$ cat config.mk
export PLATFORM = asap7
export DESIGN_NAME = mode3_fetch_scheduler
export DESIGN_NICKNAME = d
export VERILOG_FILES = /design/src/rtl/mode3_fetch_scheduler_pkg.sv /design/src/rtl/ppu_vram_port_mux.sv /design/src/rtl/mode3_fetch_scheduler.sv
export SDC_FILE = /design/constraint.sdc
export NUM_CORES = 1
export LEC_CHECK = 0
export BUFFER_PORTS_ARGS = -buffer_cell BUFx2_ASAP7_75t_R
export CAP_MARGIN = 0
export CELL_PAD_IN_SITES_DETAIL_PLACEMENT = 0
export CELL_PAD_IN_SITES_GLOBAL_PLACEMENT = 1
export CORE_ASPECT_RATIO = 0.9
export CORE_MARGIN = 2
export CORE_UTILIZATION = 30
export CORNER = TC
export CTS_BUF_LIST = BUFx4_ASAP7_75t_R BUFx8_ASAP7_75t_R
export DETAILED_ROUTE_END_ITERATION = 7
export GPL_ROUTABILITY_DRIVEN = 0
export HOLD_SLACK_MARGIN = 5.0
export PLACE_DENSITY = 0.86
export SYNTH_ARGS = -nofsm -noshare
export SYNTH_HDL_FRONTEND = slang
export SYNTH_SLANG_ARGS = --single-unit
$ cat constraint.sdc
# times in ps, capacitances in fF
create_clock -name clk_i -period 250 [get_ports clk_i]
set_input_delay 25 -clock clk_i [delete_from_list [all_inputs] [get_ports clk_i]]
set_output_delay 25 -clock clk_i [all_outputs]
set_load 1 [all_outputs]
$ cat src/rtl/mode3_fetch_scheduler_pkg.sv
// Shared PPU Mode-3 types: scheduler states, BG fetcher state encodings
// (also used by the BG fetcher) and the VRAM port owner.
package mode3_fetch_scheduler_pkg;

   typedef enum logic [2:0] {
      S_IDLE      = 3'd0,
      S_BG        = 3'd1,
      S_SPR_WAIT  = 3'd2,
      S_SPR_FETCH = 3'd3,
      S_WIN_FLUSH = 3'd4
   } sched_state_t;

   localparam logic [2:0] FSTATE_GET_TILE = 3'd0;
   localparam logic [2:0] FSTATE_GET_LOW  = 3'd1;
   localparam logic [2:0] FSTATE_GET_HIGH = 3'd2;
   localparam logic [2:0] FSTATE_SLEEP    = 3'd3;
   localparam logic [2:0] FSTATE_PUSH     = 3'd4;

   typedef enum logic {
      OWNER_BG  = 1'b0,
      OWNER_SPR = 1'b1
   } vram_owner_t;

endpackage

$ cat src/rtl/ppu_vram_port_mux.sv
// Single VRAM read port mux. Zero-latency select between the BG and the
// sprite fetcher; the non-owner's request is simply dropped.
// Ports:
//   en_i            - scheduler active this dot (else request/address forced to 0)
//   owner_i         - which fetcher owns the port
//   bg_req_i/addr_i, spr_req_i/addr_i - fetcher requests
//   req_o/addr_o    - muxed request to VRAM
module ppu_vram_port_mux
   import mode3_fetch_scheduler_pkg::*;
(
   input  logic        en_i,
   input  vram_owner_t owner_i,
   input  logic        bg_req_i,
   input  logic [15:0] bg_addr_i,
   input  logic        spr_req_i,
   input  logic [15:0] spr_addr_i,
   output logic        req_o,
   output logic [15:0] addr_o
);

   always_comb begin
      req_o  = 1'b0;
      addr_o = 16'h0000;
      if (en_i) begin
         if (owner_i == OWNER_SPR) begin
            req_o  = spr_req_i;
            addr_o = spr_addr_i;
         end else begin
            req_o  = bg_req_i;
            addr_o = bg_addr_i;
         end
      end
   end

endmodule

$ cat src/rtl/mode3_fetch_scheduler.sv
// PPU Mode-3 fetch scheduler. Each dot decides whether the BG/window fetcher
// or the sprite fetcher owns the VRAM read port and whether the pixel shifter
// may advance. Sprite hits pause BG fetch and shifting; a window trigger
// flushes the BG fetcher.
// Ports:
//   clk_i, reset_i (synchronous, active high)
//   dot_en_i, window_trigger_i, spr_hit_i, spr_hit_idx_i  - per-dot events
//   bg_fetch_state_i, bg_fifo_empty_i                       - BG fetcher status
//   bg_vram_req_i/addr_i, spr_vram_req_i/addr_i             - fetcher requests
//   spr_fetch_done_i                                        - sprite fetch complete
//   bg_fetch_en_o, bg_flush_o, spr_fetch_start_o, spr_fetch_idx_o, shift_en_o
//   vram_read_req_o, vram_addr_o, owner_spr_o
// Optional (macro PPU_SCHED_STATS_EN): mode3_stall_dots_o, spr_fetched_o.
module mode3_fetch_scheduler
   import mode3_fetch_scheduler_pkg::*;
#(
   parameter int unsigned SPR_FETCH_DOTS   = 6,
   parameter int unsigned WIN_FLUSH_DOTS   = 1,
   parameter int unsigned MAX_SPR_PER_LINE = 10
) (
   input  logic        clk_i,
   input  logic        reset_i,
   input  logic        dot_en_i,
   input  logic        window_trigger_i,
   input  logic        spr_hit_i,
   input  logic [3:0]  spr_hit_idx_i,
   input  logic [2:0]  bg_fetch_state_i,
   input  logic        bg_fifo_empty_i,
   input  logic        bg_vram_req_i,
   input  logic [15:0] bg_vram_addr_i,
   input  logic        spr_vram_req_i,
   input  logic [15:0] spr_vram_addr_i,
   input  logic        spr_fetch_done_i,
   output logic        bg_fetch_en_o,
   output logic        bg_flush_o,
   output logic        spr_fetch_start_o,
   output logic [3:0]  spr_fetch_idx_o,
   output logic        shift_en_o,
   output logic        vram_read_req_o,
   output logic [15:0] vram_addr_o,
   output logic        owner_spr_o
`ifdef PPU_SCHED_STATS_EN
   ,
   output logic [8:0]  mode3_stall_dots_o,
   output logic [3:0]  spr_fetched_o
`endif
);

   localparam int unsigned CntMax = (SPR_FETCH_DOTS > WIN_FLUSH_DOTS) ?
                                    SPR_FETCH_DOTS : WIN_FLUSH_DOTS;
   localparam int unsigned CntW   = (CntMax > 1) ? $clog2(CntMax) : 1;
   localparam logic [CntW-1:0] SprLast = CntW'(SPR_FETCH_DOTS - 1);
   localparam logic [CntW-1:0] WinLast = CntW'(WIN_FLUSH_DOTS - 1);
   localparam logic [3:0]      MaxSpr  = 4'(MAX_SPR_PER_LINE);

   sched_state_t    state_q, state_d;
   logic [CntW-1:0] dot_cnt_q, dot_cnt_d;
   logic [3:0]      spr_cnt_q, spr_cnt_d;
   logic [3:0]      idx_q, idx_d;
   logic            pend_q, pend_d;
   logic            start_q, start_d;
   logic            hit_ok;
   logic            active;
   vram_owner_t     owner;

   // Hits past the per-line cap are invisible to the scheduler.
   assign hit_ok = spr_hit_i && (spr_cnt_q < MaxSpr);
   assign active = dot_en_i && (state_q != S_IDLE);

   always_comb begin
      state_d       = state_q;
      dot_cnt_d     = dot_cnt_q;
      spr_cnt_d     = spr_cnt_q;
      idx_d         = idx_q;
      pend_d        = pend_q;
      start_d       = 1'b0;
      bg_fetch_en_o = 1'b0;
      bg_flush_o    = 1'b0;
      shift_en_o    = 1'b0;
      owner         = OWNER_BG;
      if (!dot_en_i) begin
         // Leaving Mode 3 abandons any in-flight fetch or pending flush.
         state_d   = S_IDLE;
         pend_d    = 1'b0;
         dot_cnt_d = '0;
      end else begin
         unique case (state_q)
            S_IDLE: begin
               state_d   = S_BG;
               spr_cnt_d = 4'd0;
            end
            S_BG: begin
               bg_fetch_en_o = 1'b1;
               shift_en_o    = !bg_fifo_empty_i && !hit_ok;
               // Window start outranks a coincident hit; the hit is seen again after.
               if (window_trigger_i || pend_q) begin
                  state_d   = S_WIN_FLUSH;
                  pend_d    = 1'b0;
                  dot_cnt_d = '0;
               end else if (hit_ok) begin
                  state_d = S_SPR_WAIT;
                  idx_d   = spr_hit_idx_i;
               end
            end
            S_SPR_WAIT: begin
               bg_fetch_en_o = 1'b1;
               if (window_trigger_i) pend_d = 1'b1;
               // Let the BG fetcher finish its tile before stealing the port.
               if (bg_fetch_state_i == FSTATE_PUSH && !bg_fifo_empty_i) begin
                  state_d   = S_SPR_FETCH;
                  dot_cnt_d = '0;
                  start_d   = 1'b1;
               end
            end
            S_SPR_FETCH: begin
               owner = OWNER_SPR;
               if (window_trigger_i) pend_d = 1'b1;
               if (spr_fetch_done_i || dot_cnt_q == SprLast) begin
                  state_d   = S_BG;
                  spr_cnt_d = spr_cnt_q + 4'd1;
                  dot_cnt_d = '0;
               end else begin
                  dot_cnt_d = dot_cnt_q + 1'b1;
               end
            end
            S_WIN_FLUSH: begin
               bg_flush_o = 1'b1;
               if (dot_cnt_q == WinLast) begin
                  state_d   = S_BG;
                  dot_cnt_d = '0;
               end else begin
                  dot_cnt_d = dot_cnt_q + 1'b1;
               end
            end
            default: state_d = S_IDLE;
         endcase
      end
   end

   always_ff @(posedge clk_i) begin
      if (reset_i) begin
         state_q   <= S_IDLE;
         dot_cnt_q <= '0;
         spr_cnt_q <= 4'd0;
         idx_q     <= 4'd0;
         pend_q    <= 1'b0;
         start_q   <= 1'b0;
      end else begin
         state_q   <= state_d;
         dot_cnt_q <= dot_cnt_d;
         spr_cnt_q <= spr_cnt_d;
         idx_q     <= idx_d;
         pend_q    <= pend_d;
         start_q   <= start_d;
      end
   end

   // Start pulse lands in the first sprite-fetch dot, with the latched slot.
   assign spr_fetch_start_o = start_q && dot_en_i;
   assign spr_fetch_idx_o   = spr_fetch_start_o ? idx_q : 4'd0;
   assign owner_spr_o       = (owner == OWNER_SPR);

   ppu_vram_port_mux u_vram_mux (
      .en_i       (active),
      .owner_i    (owner),
      .bg_req_i   (bg_vram_req_i),
      .bg_addr_i  (bg_vram_addr_i),
      .spr_req_i  (spr_vram_req_i),
      .spr_addr_i (spr_vram_addr_i),
      .req_o      (vram_read_req_o),
      .addr_o     (vram_addr_o)
   );

`ifdef PPU_SCHED_STATS_EN
   logic [8:0] stall_q, stall_d;

   always_comb begin
      stall_d = stall_q;
      if (state_q == S_IDLE && state_d == S_BG) begin
         stall_d = 9'd0;
      end else if (dot_en_i && (state_q inside {S_SPR_WAIT, S_SPR_FETCH, S_WIN_FLUSH})
                   && stall_q != 9'h1FF) begin
         stall_d = stall_q + 9'd1;
      end
   end

   always_ff @(posedge clk_i) begin
      if (reset_i) stall_q <= 9'd0;
      else         stall_q <= stall_d;
   end

   assign mode3_stall_dots_o = stall_q;
   assign spr_fetched_o      = spr_cnt_q;
`endif

endmodule

==> impl_metrics.json, run 1 <==
{
  "firstDrtPassIters": 2,
  "grt_max_degree": 18,
  "core-area_um2": 59.8,
  "path_class": "reg -> out",
  "diodes": 0,
  "setup_violations": 34,
  "holdPathEnd": "start_q",
  "async_flop_share_pct": 0,
  "syn-num-nets": 211,
  "start_util_pct": 31.2,
  "finish.utilization_pct": 51.4,
  "die_h_um": 11.5,
  "avgSynthCellArea_um2": 0.114,
  "violations": "negative setup slack",
  "slew_headroom_pct": 78.1,
  "worst-path-max-fanout": 8,
  "critPathLaunchType": "register",
  "regArea_um2": 4.67,
  "yosysMostFrequentCell": "OA211x2",
  "rr_startpoint": "state_q[1]",
  "synthFlopType": "DFFHQNx1",
  "fp-row-count": 27,
  "rrSetupSlack_ps": -25,
  "drcViolationCount": 0,
  "wl_per_cell_um": 2.00,
  "drive_above_1_share_pct": 63.6,
  "chipWidth_um": 12.3,
  "hold_path_class": "in -> reg",
  "ant_nets": 0,
  "hp-start": "bg_fifo_empty_i",
  "multi_input_comb_area_um2": 12.9,
  "timing.final.crit_share_pct": 120,
  "slew_viol_final": 0,
  "synthCells": 163,
  "io_buffers": 73,
  "synth_area_um2": 18.7,
  "die_area_um2": 141,
  "dp_hpwl_um": 470,
  "synth_common_cells": "OA211x2, OR3x1, INVx1",
  "fillers": 309,
  "area_growth_pct": 64.7,
  "grt_pass1_vias": 1827,
  "layout.cells.non_filler": 326,
  "insertion_delay_ps": 51,
  "peakVddDrop_uv": 2480,
  "num_vias": 2058,
  "h-tree-depth": 1,
  "io_pins": 74,
  "clock-sinks": 16,
  "cts_inserted_buffers": 3,
  "synth_cell_types": 31,
  "clock-root-buffer": "BUFx4",
  "ys_seq_area_share_pct": 25.0,
  "fin_ws_ps": -51.0,
  "ys_warn_count": 1,
  "grt_usage_pct": 5.24,
  "fin_area_um2": 30.7,
  "report.final.hold_viol_count": 0,
  "synth_area_leaders": "DFFHQNx1, OA211x2, OR3x1",
  "clockBufferDepth": 2,
  "status": "complete, but fails checks",
  "cts_tree": "done",
  "cp-end-kind": "primary output",
  "synth_seq_cells": 16,
  "place_worst_setup_slack_ps": -9.80,
  "yosys.area.top_type": "DFFHQNx1",
  "grt_remaining_overflow": 0,
  "reg2reg_depth": 9,
  "tightestPinTransition_ps": 70.1,
  "cp.arrival_ps": 276,
  "finalWirelength_um": 651,
  "grt_pass1_wl_um": 963,
  "synth_top_area_share_pct": 25.0,
  "p_per_area_mw_per_mm2": 6240,
  "placed_cells": 293,
  "min_period_ps": 301,
  "crit_path_start": "state_q[2]",
  "fin_nets": 321,
  "vias_per_cell": 6.31,
  "dpl-instance-area_um2": 26.0,
  "fin_skew_ps": 2.57,
  "p_leak_nw": 36.0,
  "rsz0062_at_grt": "true",
  "maxCapViolCount": 0,
  "tns_ps": -1126,
  "required_ps": 225,
  "clkTransAtPathRegs_ps": 20,
  "drt_iter0_markers": 15,
  "max_freq_mhz": 3320,
  "r2r-end": "state_q[0]",
  "min_path_cells": 4
}
==> worst max-delay path by stage <==
stage                           end  cells past startpoint
floorplan              dot_cnt_q[1]                      5
global placement    vram_addr_o[14]                      5
detailed placement   vram_addr_o[9]                      5
CTS                  vram_addr_o[2]                      6
global route         vram_addr_o[3]                      6
finish               vram_addr_o[3]                      6
==> cells in the final DEF, fill, tap and decap left out, drive strengths merged, types with 3 or more instances in the layout <==
master,instances
NOR2,11
OR3,23
AO32,3
DFFHQN,16
AND3,12
NAND2,11
BUF,120
AND2,4
INV,19
OA211,26
OR2,4
OA21,4
==> cell type report <==
class / instances / area share [%]
well taps: 54 / 5.12
flip-flops and latches: 16 / 15.2
inverters: 19 / 3.04
clock buffers: 4 / 1.57
repair buffers: 116 / 33.0
multi-input cells: 117 / 42.1
==> kinds of logic after synthesis <==
family | after synthesis | share of synthesized area (%)
and+or+nand+nor | 71 | 35.2
DFF | 16 | 25.0
buffers and inverters | 31 | 10.2
AOI/OAI and AO/OA | 45 | 29.6
==> per-stage QoR <==
step                total power, mW  hold slack (ps)
floorplan                     0.102             44.4
global placement              0.123             60.9
detailed placement            0.123             61.2
CTS                           0.190             5.12
global route                  0.197             17.9
finish                        0.192             17.7
==> report_power, final <==
group / internal (mW) / switching, mW
combinational: 0.0318 / 0.0227
clock: 0.0350 / 0.0247
sequential: 0.0768 / 0.000722
==> metal layers <==
metal,GRT usage [%],up-vias,wire length [µm]
M7,0,-,0
M6,0,0,0
M5,1.28,0,14
M4,3.03,13,121
M3,8.13,151,242
M2,13.4,1079,271
M1,-,815,-
==> sequential cells by signal (all words and copies together) (netlist names) <==
register / cells
dot_cnt_q: 3
start_q: 1
spr_cnt_q: 4
idx_q: 4
state_q: 3
pend_q: 1
==> critical path, cell delays in order, from the launching register on <==
cell and delay (ps):
DFFHQNx1 62, INVx2 12, OR3x1 40, BUFx6f 27, OR3x1 29, OA211x2 36, BUFx3 20
==> repair_timing <==
item | in CTS | in global routing
hold buffers | 3 | 1
setup endpoints to repair | 21 | 34
endpoints found under the hold margin | 3 | 1
setup buffers | 16 | 7
resized for setup | 54 | 6
cloned | 4 | 0
pin swaps | 48 | 27
Power figures use the tool's default switching activity.
==> run 2: changes to the inputs <==
--- a/config.mk
+++ b/config.mk
@@ -16,6 +16,7 @@
 export CTS_BUF_LIST = BUFx4_ASAP7_75t_R BUFx8_ASAP7_75t_R
 export DETAILED_ROUTE_END_ITERATION = 7
 export GPL_ROUTABILITY_DRIVEN = 0
+export GPL_TIMING_DRIVEN = 0
 export HOLD_SLACK_MARGIN = 5.0
 export PLACE_DENSITY = 0.86
 export SYNTH_ARGS = -nofsm -noshare
==> impl_metrics.json, run 2 (synthesis gave the netlist of run 1 again) <==
{
  "grt_usage_pct": 4.80,
  "r2r-end": "state_q[1]",
  "worst-path-max-fanout": 10,
  "regArea_um2": 4.68,
  "whs_ps": 16.6,
  "top_regs": "idx_q x4, spr_cnt_q x4",
  "multi_input_comb_area_um2": 12.5,
  "cts_inserted_buffers": 3,
  "critPathMaxStageDelay_ps": 71,
  "drt_iter0_markers": 44,
  "worstPathCellList": "INVx2, OR3x1, BUFx6f, OR3x1, OA211x2, BUFx3",
  "num_vias": 1962,
  "cpMaxStageDelayCell": "DFFHQNx1",
  "slew_headroom_pct": 82.3,
  "status": "complete, but fails checks",
  "crit_family": "flip-flops",
  "ant_nets": 0,
  "tightestPinTransition_ps": 56.7,
  "firstDrtPassIters": 2,
  "pwr-share-seq_pct": 41.4,
  "area_growth_pct": 55.0,
  "fillers": 317,
  "h-tree-depth": 1,
  "wl_per_cell_um": 1.95,
  "vias_per_cell": 6.29,
  "clock-root-buffer": "BUFx4",
  "rr_startpoint": "state_q[0]",
  "most-common-layout-cells": "BUFx2, BUFx3, OA211x2",
  "die_h_um": 11.5,
  "hp-start": "bg_fifo_empty_i",
  "p_int_uw": 141,
  "report.final.hold_viol_count": 0,
  "io_buffers": 73,
  "power_frac_clock_pct": 32.2,
  "fp-row-count": 27,
  "p_per_area_mw_per_mm2": 6500,
  "power_uw": 188,
  "core-area_um2": 59.8,
  "violations": "negative setup slack",
  "dp_hpwl_um": 469,
  "slew_viol_final": 0,
  "setup_violations": 33,
  "clockBufferDepth": 2,
  "rsz0062_at_grt": "true",
  "reg2reg_depth": 6,
  "grt_pass1_wl_um": 892,
  "insertion_delay_ps": 52,
  "grt_remaining_overflow": 0,
  "cts_tree": "done",
  "start_util_pct": 31.2,
  "fin_ws_ps": -65.2,
  "cp.arrival_ps": 290,
  "io_pins": 74,
  "timing.final.crit_share_pct": 126,
  "fin_skew_ps": 3.43,
  "power_switching_uw": 47.1,
  "crit_path_start": "state_q[2]",
  "drcViolationCount": 0,
  "min_period_ps": 315,
  "fin_nets": 307,
  "path_class": "reg -> out",
  "clkTransAtPathRegs_ps": 21,
  "required_ps": 225,
  "final_common_cell": "BUFx2",
  "p_sw_share_pct": 25.1,
  "hold_path_class": "in -> reg",
  "chipWidth_um": 12.3,
  "cp-end-kind": "primary output",
  "holdPathEnd": "start_q",
  "p_leak_nw": 32.3,
  "diodes": 0,
  "crit_buf_inv": 3,
  "rrSetupSlack_ps": -12,
  "die_area_um2": 141,
  "min_path_cells": 4,
  "grt_pass1_vias": 1674,
  "finalWirelength_um": 609,
  "grt_max_degree": 11,
  "peakVddDrop_uv": 1600,
  "maxCapViolCount": 0,
  "max_freq_mhz": 3170,
  "pwr-share-comb_pct": 26.4,
  "critPathLaunchType": "register",
  "crit_top_cell": "OR3x1",
  "drive_above_1_share_pct": 61.2,
  "clock-sinks": 16
}
[run 2: stage by stage]
stage	setup slack [ps]	TNS (ps)	area [µm²]	cells	utilization, %
2_1_floorplan	8.46	0	18.7	163	-
3_3_place_gp	-30.4	-404	25.6	290	42.7
3_5_place_dp	-29.2	-385	25.6	290	42.7
4_1_cts	-59.4	-1101	27.5	301	46.0
5_1_grt	-69.9	-1416	28.9	312	48.3
6_report	-65.2	-1251	28.9	312	48.3
[run 2: per-layer routing]
| metal | share of wire [%] | global-route usage [%] | wire [µm] | vias up |
|---|---|---|---|---|
| M1 | - | - | - | 786 |
| M2 | 44 | 13.4 | 267 | 1026 |
| M3 | 36 | 6.75 | 221 | 136 |
| M4 | 17 | 2.49 | 106 | 14 |
| M5 | 2.1 | 1.13 | 13 | 0 |
| M6 | 0 | 0 | 0 | 0 |
| M7 | 0 | 0 | 0 | - |
[run 2: repair_timing]
| item | 4_1_cts | 5_1_grt |
|---|---|---|
| gates resized for setup | 32 | 15 |
| cloned | 0 | 0 |
| pin swaps | 2 | 19 |
| setup buffers | 7 | 9 |
| setup endpoints to repair | 25 | 33 |
| hold endpoints to repair | 0 | 4 |
| hold buffers | 0 | 4 |
[run 2: power by group through the flow]
stage | registers, mW | clock network [mW] | logic, mW
2_1_floorplan | 0.0809 | 0 | 0.0215
3_3_place_gp | 0.0811 | 0 | 0.0408
3_5_place_dp | 0.0810 | 0 | 0.0410
4_1_cts | 0.0780 | 0.0601 | 0.0452
5_1_grt | 0.0778 | 0.0632 | 0.0519
6_report | 0.0778 | 0.0604 | 0.0497
[run 2: worst max-delay path by stage]
stage                      endpoint  slack (ps)  cells past startpoint
floorplan              dot_cnt_q[1]           8                      5
global placement     vram_addr_o[5]         -30                      6
detailed placement  vram_addr_o[14]         -29                      6
CTS                  vram_addr_o[2]         -59                      6
global route         vram_addr_o[4]         -70                      6
finish               vram_addr_o[4]         -65                      6
[run 2: final cells by class]
class | instances | area share [%]
Multi-Input combinational cell | 116 | 43.2
Sequential cell | 16 | 16.2
Clock buffer | 4 | 1.66
Inverter | 19 | 3.07
Timing Repair Buffer | 91 | 25.9
Buffer | 12 | 4.59
Tap cell | 54 | 5.44
[run 2: worst reg2reg max path, delay by kind of cell, from the launching register on]
family,cells,stage delay (ps)
AOI/OAI and AO/OA,3,98
DFF,1,70
buffers and inverters,2,45
and+or+nand+nor,1,44
==> run 3: changes to the inputs <==
--- a/config.mk
+++ b/config.mk
@@ -18,7 +18,7 @@
 export GPL_ROUTABILITY_DRIVEN = 0
 export GPL_TIMING_DRIVEN = 0
 export HOLD_SLACK_MARGIN = 5.0
-export PLACE_DENSITY = 0.86
+export PLACE_DENSITY = 0.83
 export SYNTH_ARGS = -nofsm -noshare
 export SYNTH_HDL_FRONTEND = slang
 export SYNTH_SLANG_ARGS = --single-unit
==> constraint.sdc (replaced) <==
# times in ps, capacitances in fF
create_clock -name clk_i -period 330 [get_ports clk_i]
set_input_delay 33 -clock clk_i [delete_from_list [all_inputs] [get_ports clk_i]]
set_output_delay 33 -clock clk_i [all_outputs]
set_load 1 [all_outputs]
==> impl_metrics.json, run 3 (synthesis gave the netlist of run 1 again) <==
{
  "dp_hpwl_um": 466,
  "top_layer": "M5",
  "report.final.hold_viol_count": 0,
  "cp.arrival_ps": 289,
  "drt_iter0_markers": 64,
  "insertion_delay_ps": 51,
  "hold_path_class": "in -> reg",
  "worst-path-max-fanout": 10,
  "cts_tree": "done",
  "min_path_cells": 2,
  "clock-sinks": 16,
  "worstPathCellList": "INVx1, OR3x1, BUFx3, OR3x1, OA211x2, BUFx2",
  "clock-root-buffer": "BUFx4",
  "most-common-layout-cells": "BUFx2, OA211x2, OR3x1",
  "clockBufferDepth": 2,
  "io_pins": 74,
  "die_area_um2": 141,
  "grt_max_degree": 11,
  "slew_viol_final": 0,
  "chipWidth_um": 12.3,
  "fillers": 329,
  "die_h_um": 11.5,
  "grt_pass1_wl_um": 848,
  "fin_nets": 293,
  "placed_cells": 290,
  "top_regs": "idx_q x4, spr_cnt_q x4",
  "tightestPinTransition_ps": 59.3,
  "layout.cells.non_filler": 298,
  "power_frac_clock_pct": 33.5,
  "reg2reg_depth": 6,
  "place_worst_setup_slack_ps": 43.7,
  "min_period_ps": 322,
  "rsz0062_at_grt": "false",
  "crit_top_cell": "OR3x1",
  "firstDrtPassIters": 4,
  "required_ps": 297,
  "cpMaxStageDelayCell": "DFFHQNx1",
  "p_leak_nw": 26.2,
  "critPathLaunchType": "register",
  "h-tree-depth": 1,
  "ctsHoldBuffers": 0,
  "cts_inserted_buffers": 3,
  "num_vias": 1862,
  "diodes": 0,
  "timing.final.crit_share_pct": 97.5,
  "grt_pass1_vias": 1658,
  "grt_usage_pct": 4.56,
  "wl_per_cell_um": 1.87,
  "fin_skew_ps": 2.60,
  "grt_remaining_overflow": 0,
  "clkTransAtPathRegs_ps": 21,
  "peakVddDrop_uv": 2010,
  "setup_violations": 0,
  "io_buffers": 73,
  "cp-end-kind": "primary output",
  "ant_nets": 0,
  "wl_m4_um": 109,
  "status": "completed",
  "wl_m3_um": 180,
  "start_util_pct": 31.2,
  "pwr-share-comb_pct": 23.4,
  "drcViolationCount": 0,
  "p_sw_share_pct": 24.9,
  "p_per_area_mw_per_mm2": 5180,
  "maxCapViolCount": 0,
  "power_switching_uw": 34.0,
  "fin_ws_ps": 8.30,
  "fp-row-count": 27,
  "tns_ps": 0,
  "vias_per_cell": 6.25,
  "slew_headroom_pct": 81.5,
  "finalWirelength_um": 558,
  "final_common_cell": "BUFx2",
  "routedLengthm2_um": 259,
  "p_int_uw": 103,
  "drive_above_1_share_pct": 56.6,
  "pwr-share-seq_pct": 43.2,
  "core-area_um2": 59.8,
  "path_class": "reg -> out",
  "max_freq_mhz": 3110,
  "critPathMaxStageDelay_ps": 61,
  "area_growth_pct": 41.6
}
## run 3: worst paths after layout
check,start,endpoint,slack [ps]
max,state_q[2],vram_addr_o[13],8
min,spr_hit_idx_i[2],idx_q[2],12
min reg2reg,spr_cnt_q[3],spr_cnt_q[3],74
max reg2reg,state_q[0],state_q[1],82
## run 3: layout make-up
type	instances	area [µm²]	area share, %
Buffer	12	1.06	4.03
Sequential cell	16	4.68	17.7
Multi-Input combinational cell	116	12.1	45.7
Tap cell	54	1.57	5.96
Timing Repair Buffer	77	5.67	21.5
Inverter	19	0.875	3.31
Clock buffer	4	0.481	1.82
## run 3: worst max-delay path, delay by kind of cell (launching register included)
kind            cells  cell delay, ps
flops               1              61
compound gates      1              38
buf+inv             3              70
simple gates        2              68
## run 3: through the flow
step	cell area (µm²)	utilization [%]	total power, mW	hold slack (ps)
after floorplan	18.7	-	0.0776	52.4
after global placement	25.6	42.7	0.0923	68.8
after detailed placement	25.6	42.7	0.0923	68.9
after CTS	26.2	43.8	0.137	11.6
after global routing	26.4	44.2	0.141	9.90
final	26.4	44.2	0.137	12.0
## run 3: power by group through the flow
| stage | Clock (mW) | Combinational, mW | Sequential (mW) |
|---|---|---|---|
| 6_report | 0.0458 | 0.0320 | 0.0590 |
| 5_1_grt | 0.0479 | 0.0337 | 0.0590 |
| 4_1_cts | 0.0462 | 0.0314 | 0.0591 |
| 3_5_place_dp | 0 | 0.0309 | 0.0614 |
| 3_3_place_gp | 0 | 0.0309 | 0.0614 |
| 2_1_floorplan | 0 | 0.0163 | 0.0613 |
## run 3: layer usage
| layer | global-route usage [%] | vias to the layer above |
|---|---|---|
| M6 | 0 | 0 |
| M5 | 0.879 | 0 |
| M3 | 6.27 | 146 |
| M7 | 0 | - |
| M4 | 2.98 | 14 |
| M2 | 12.5 | 944 |
| M1 | - | 758 |
## run 3: timing repair
item                                    4_1_cts  5_1_grt
cloned                                        0        0
hold endpoints to repair                      0        0
resized for setup                             0        3
endpoints found under the setup margin       11       11
setup buffers                                 2        2
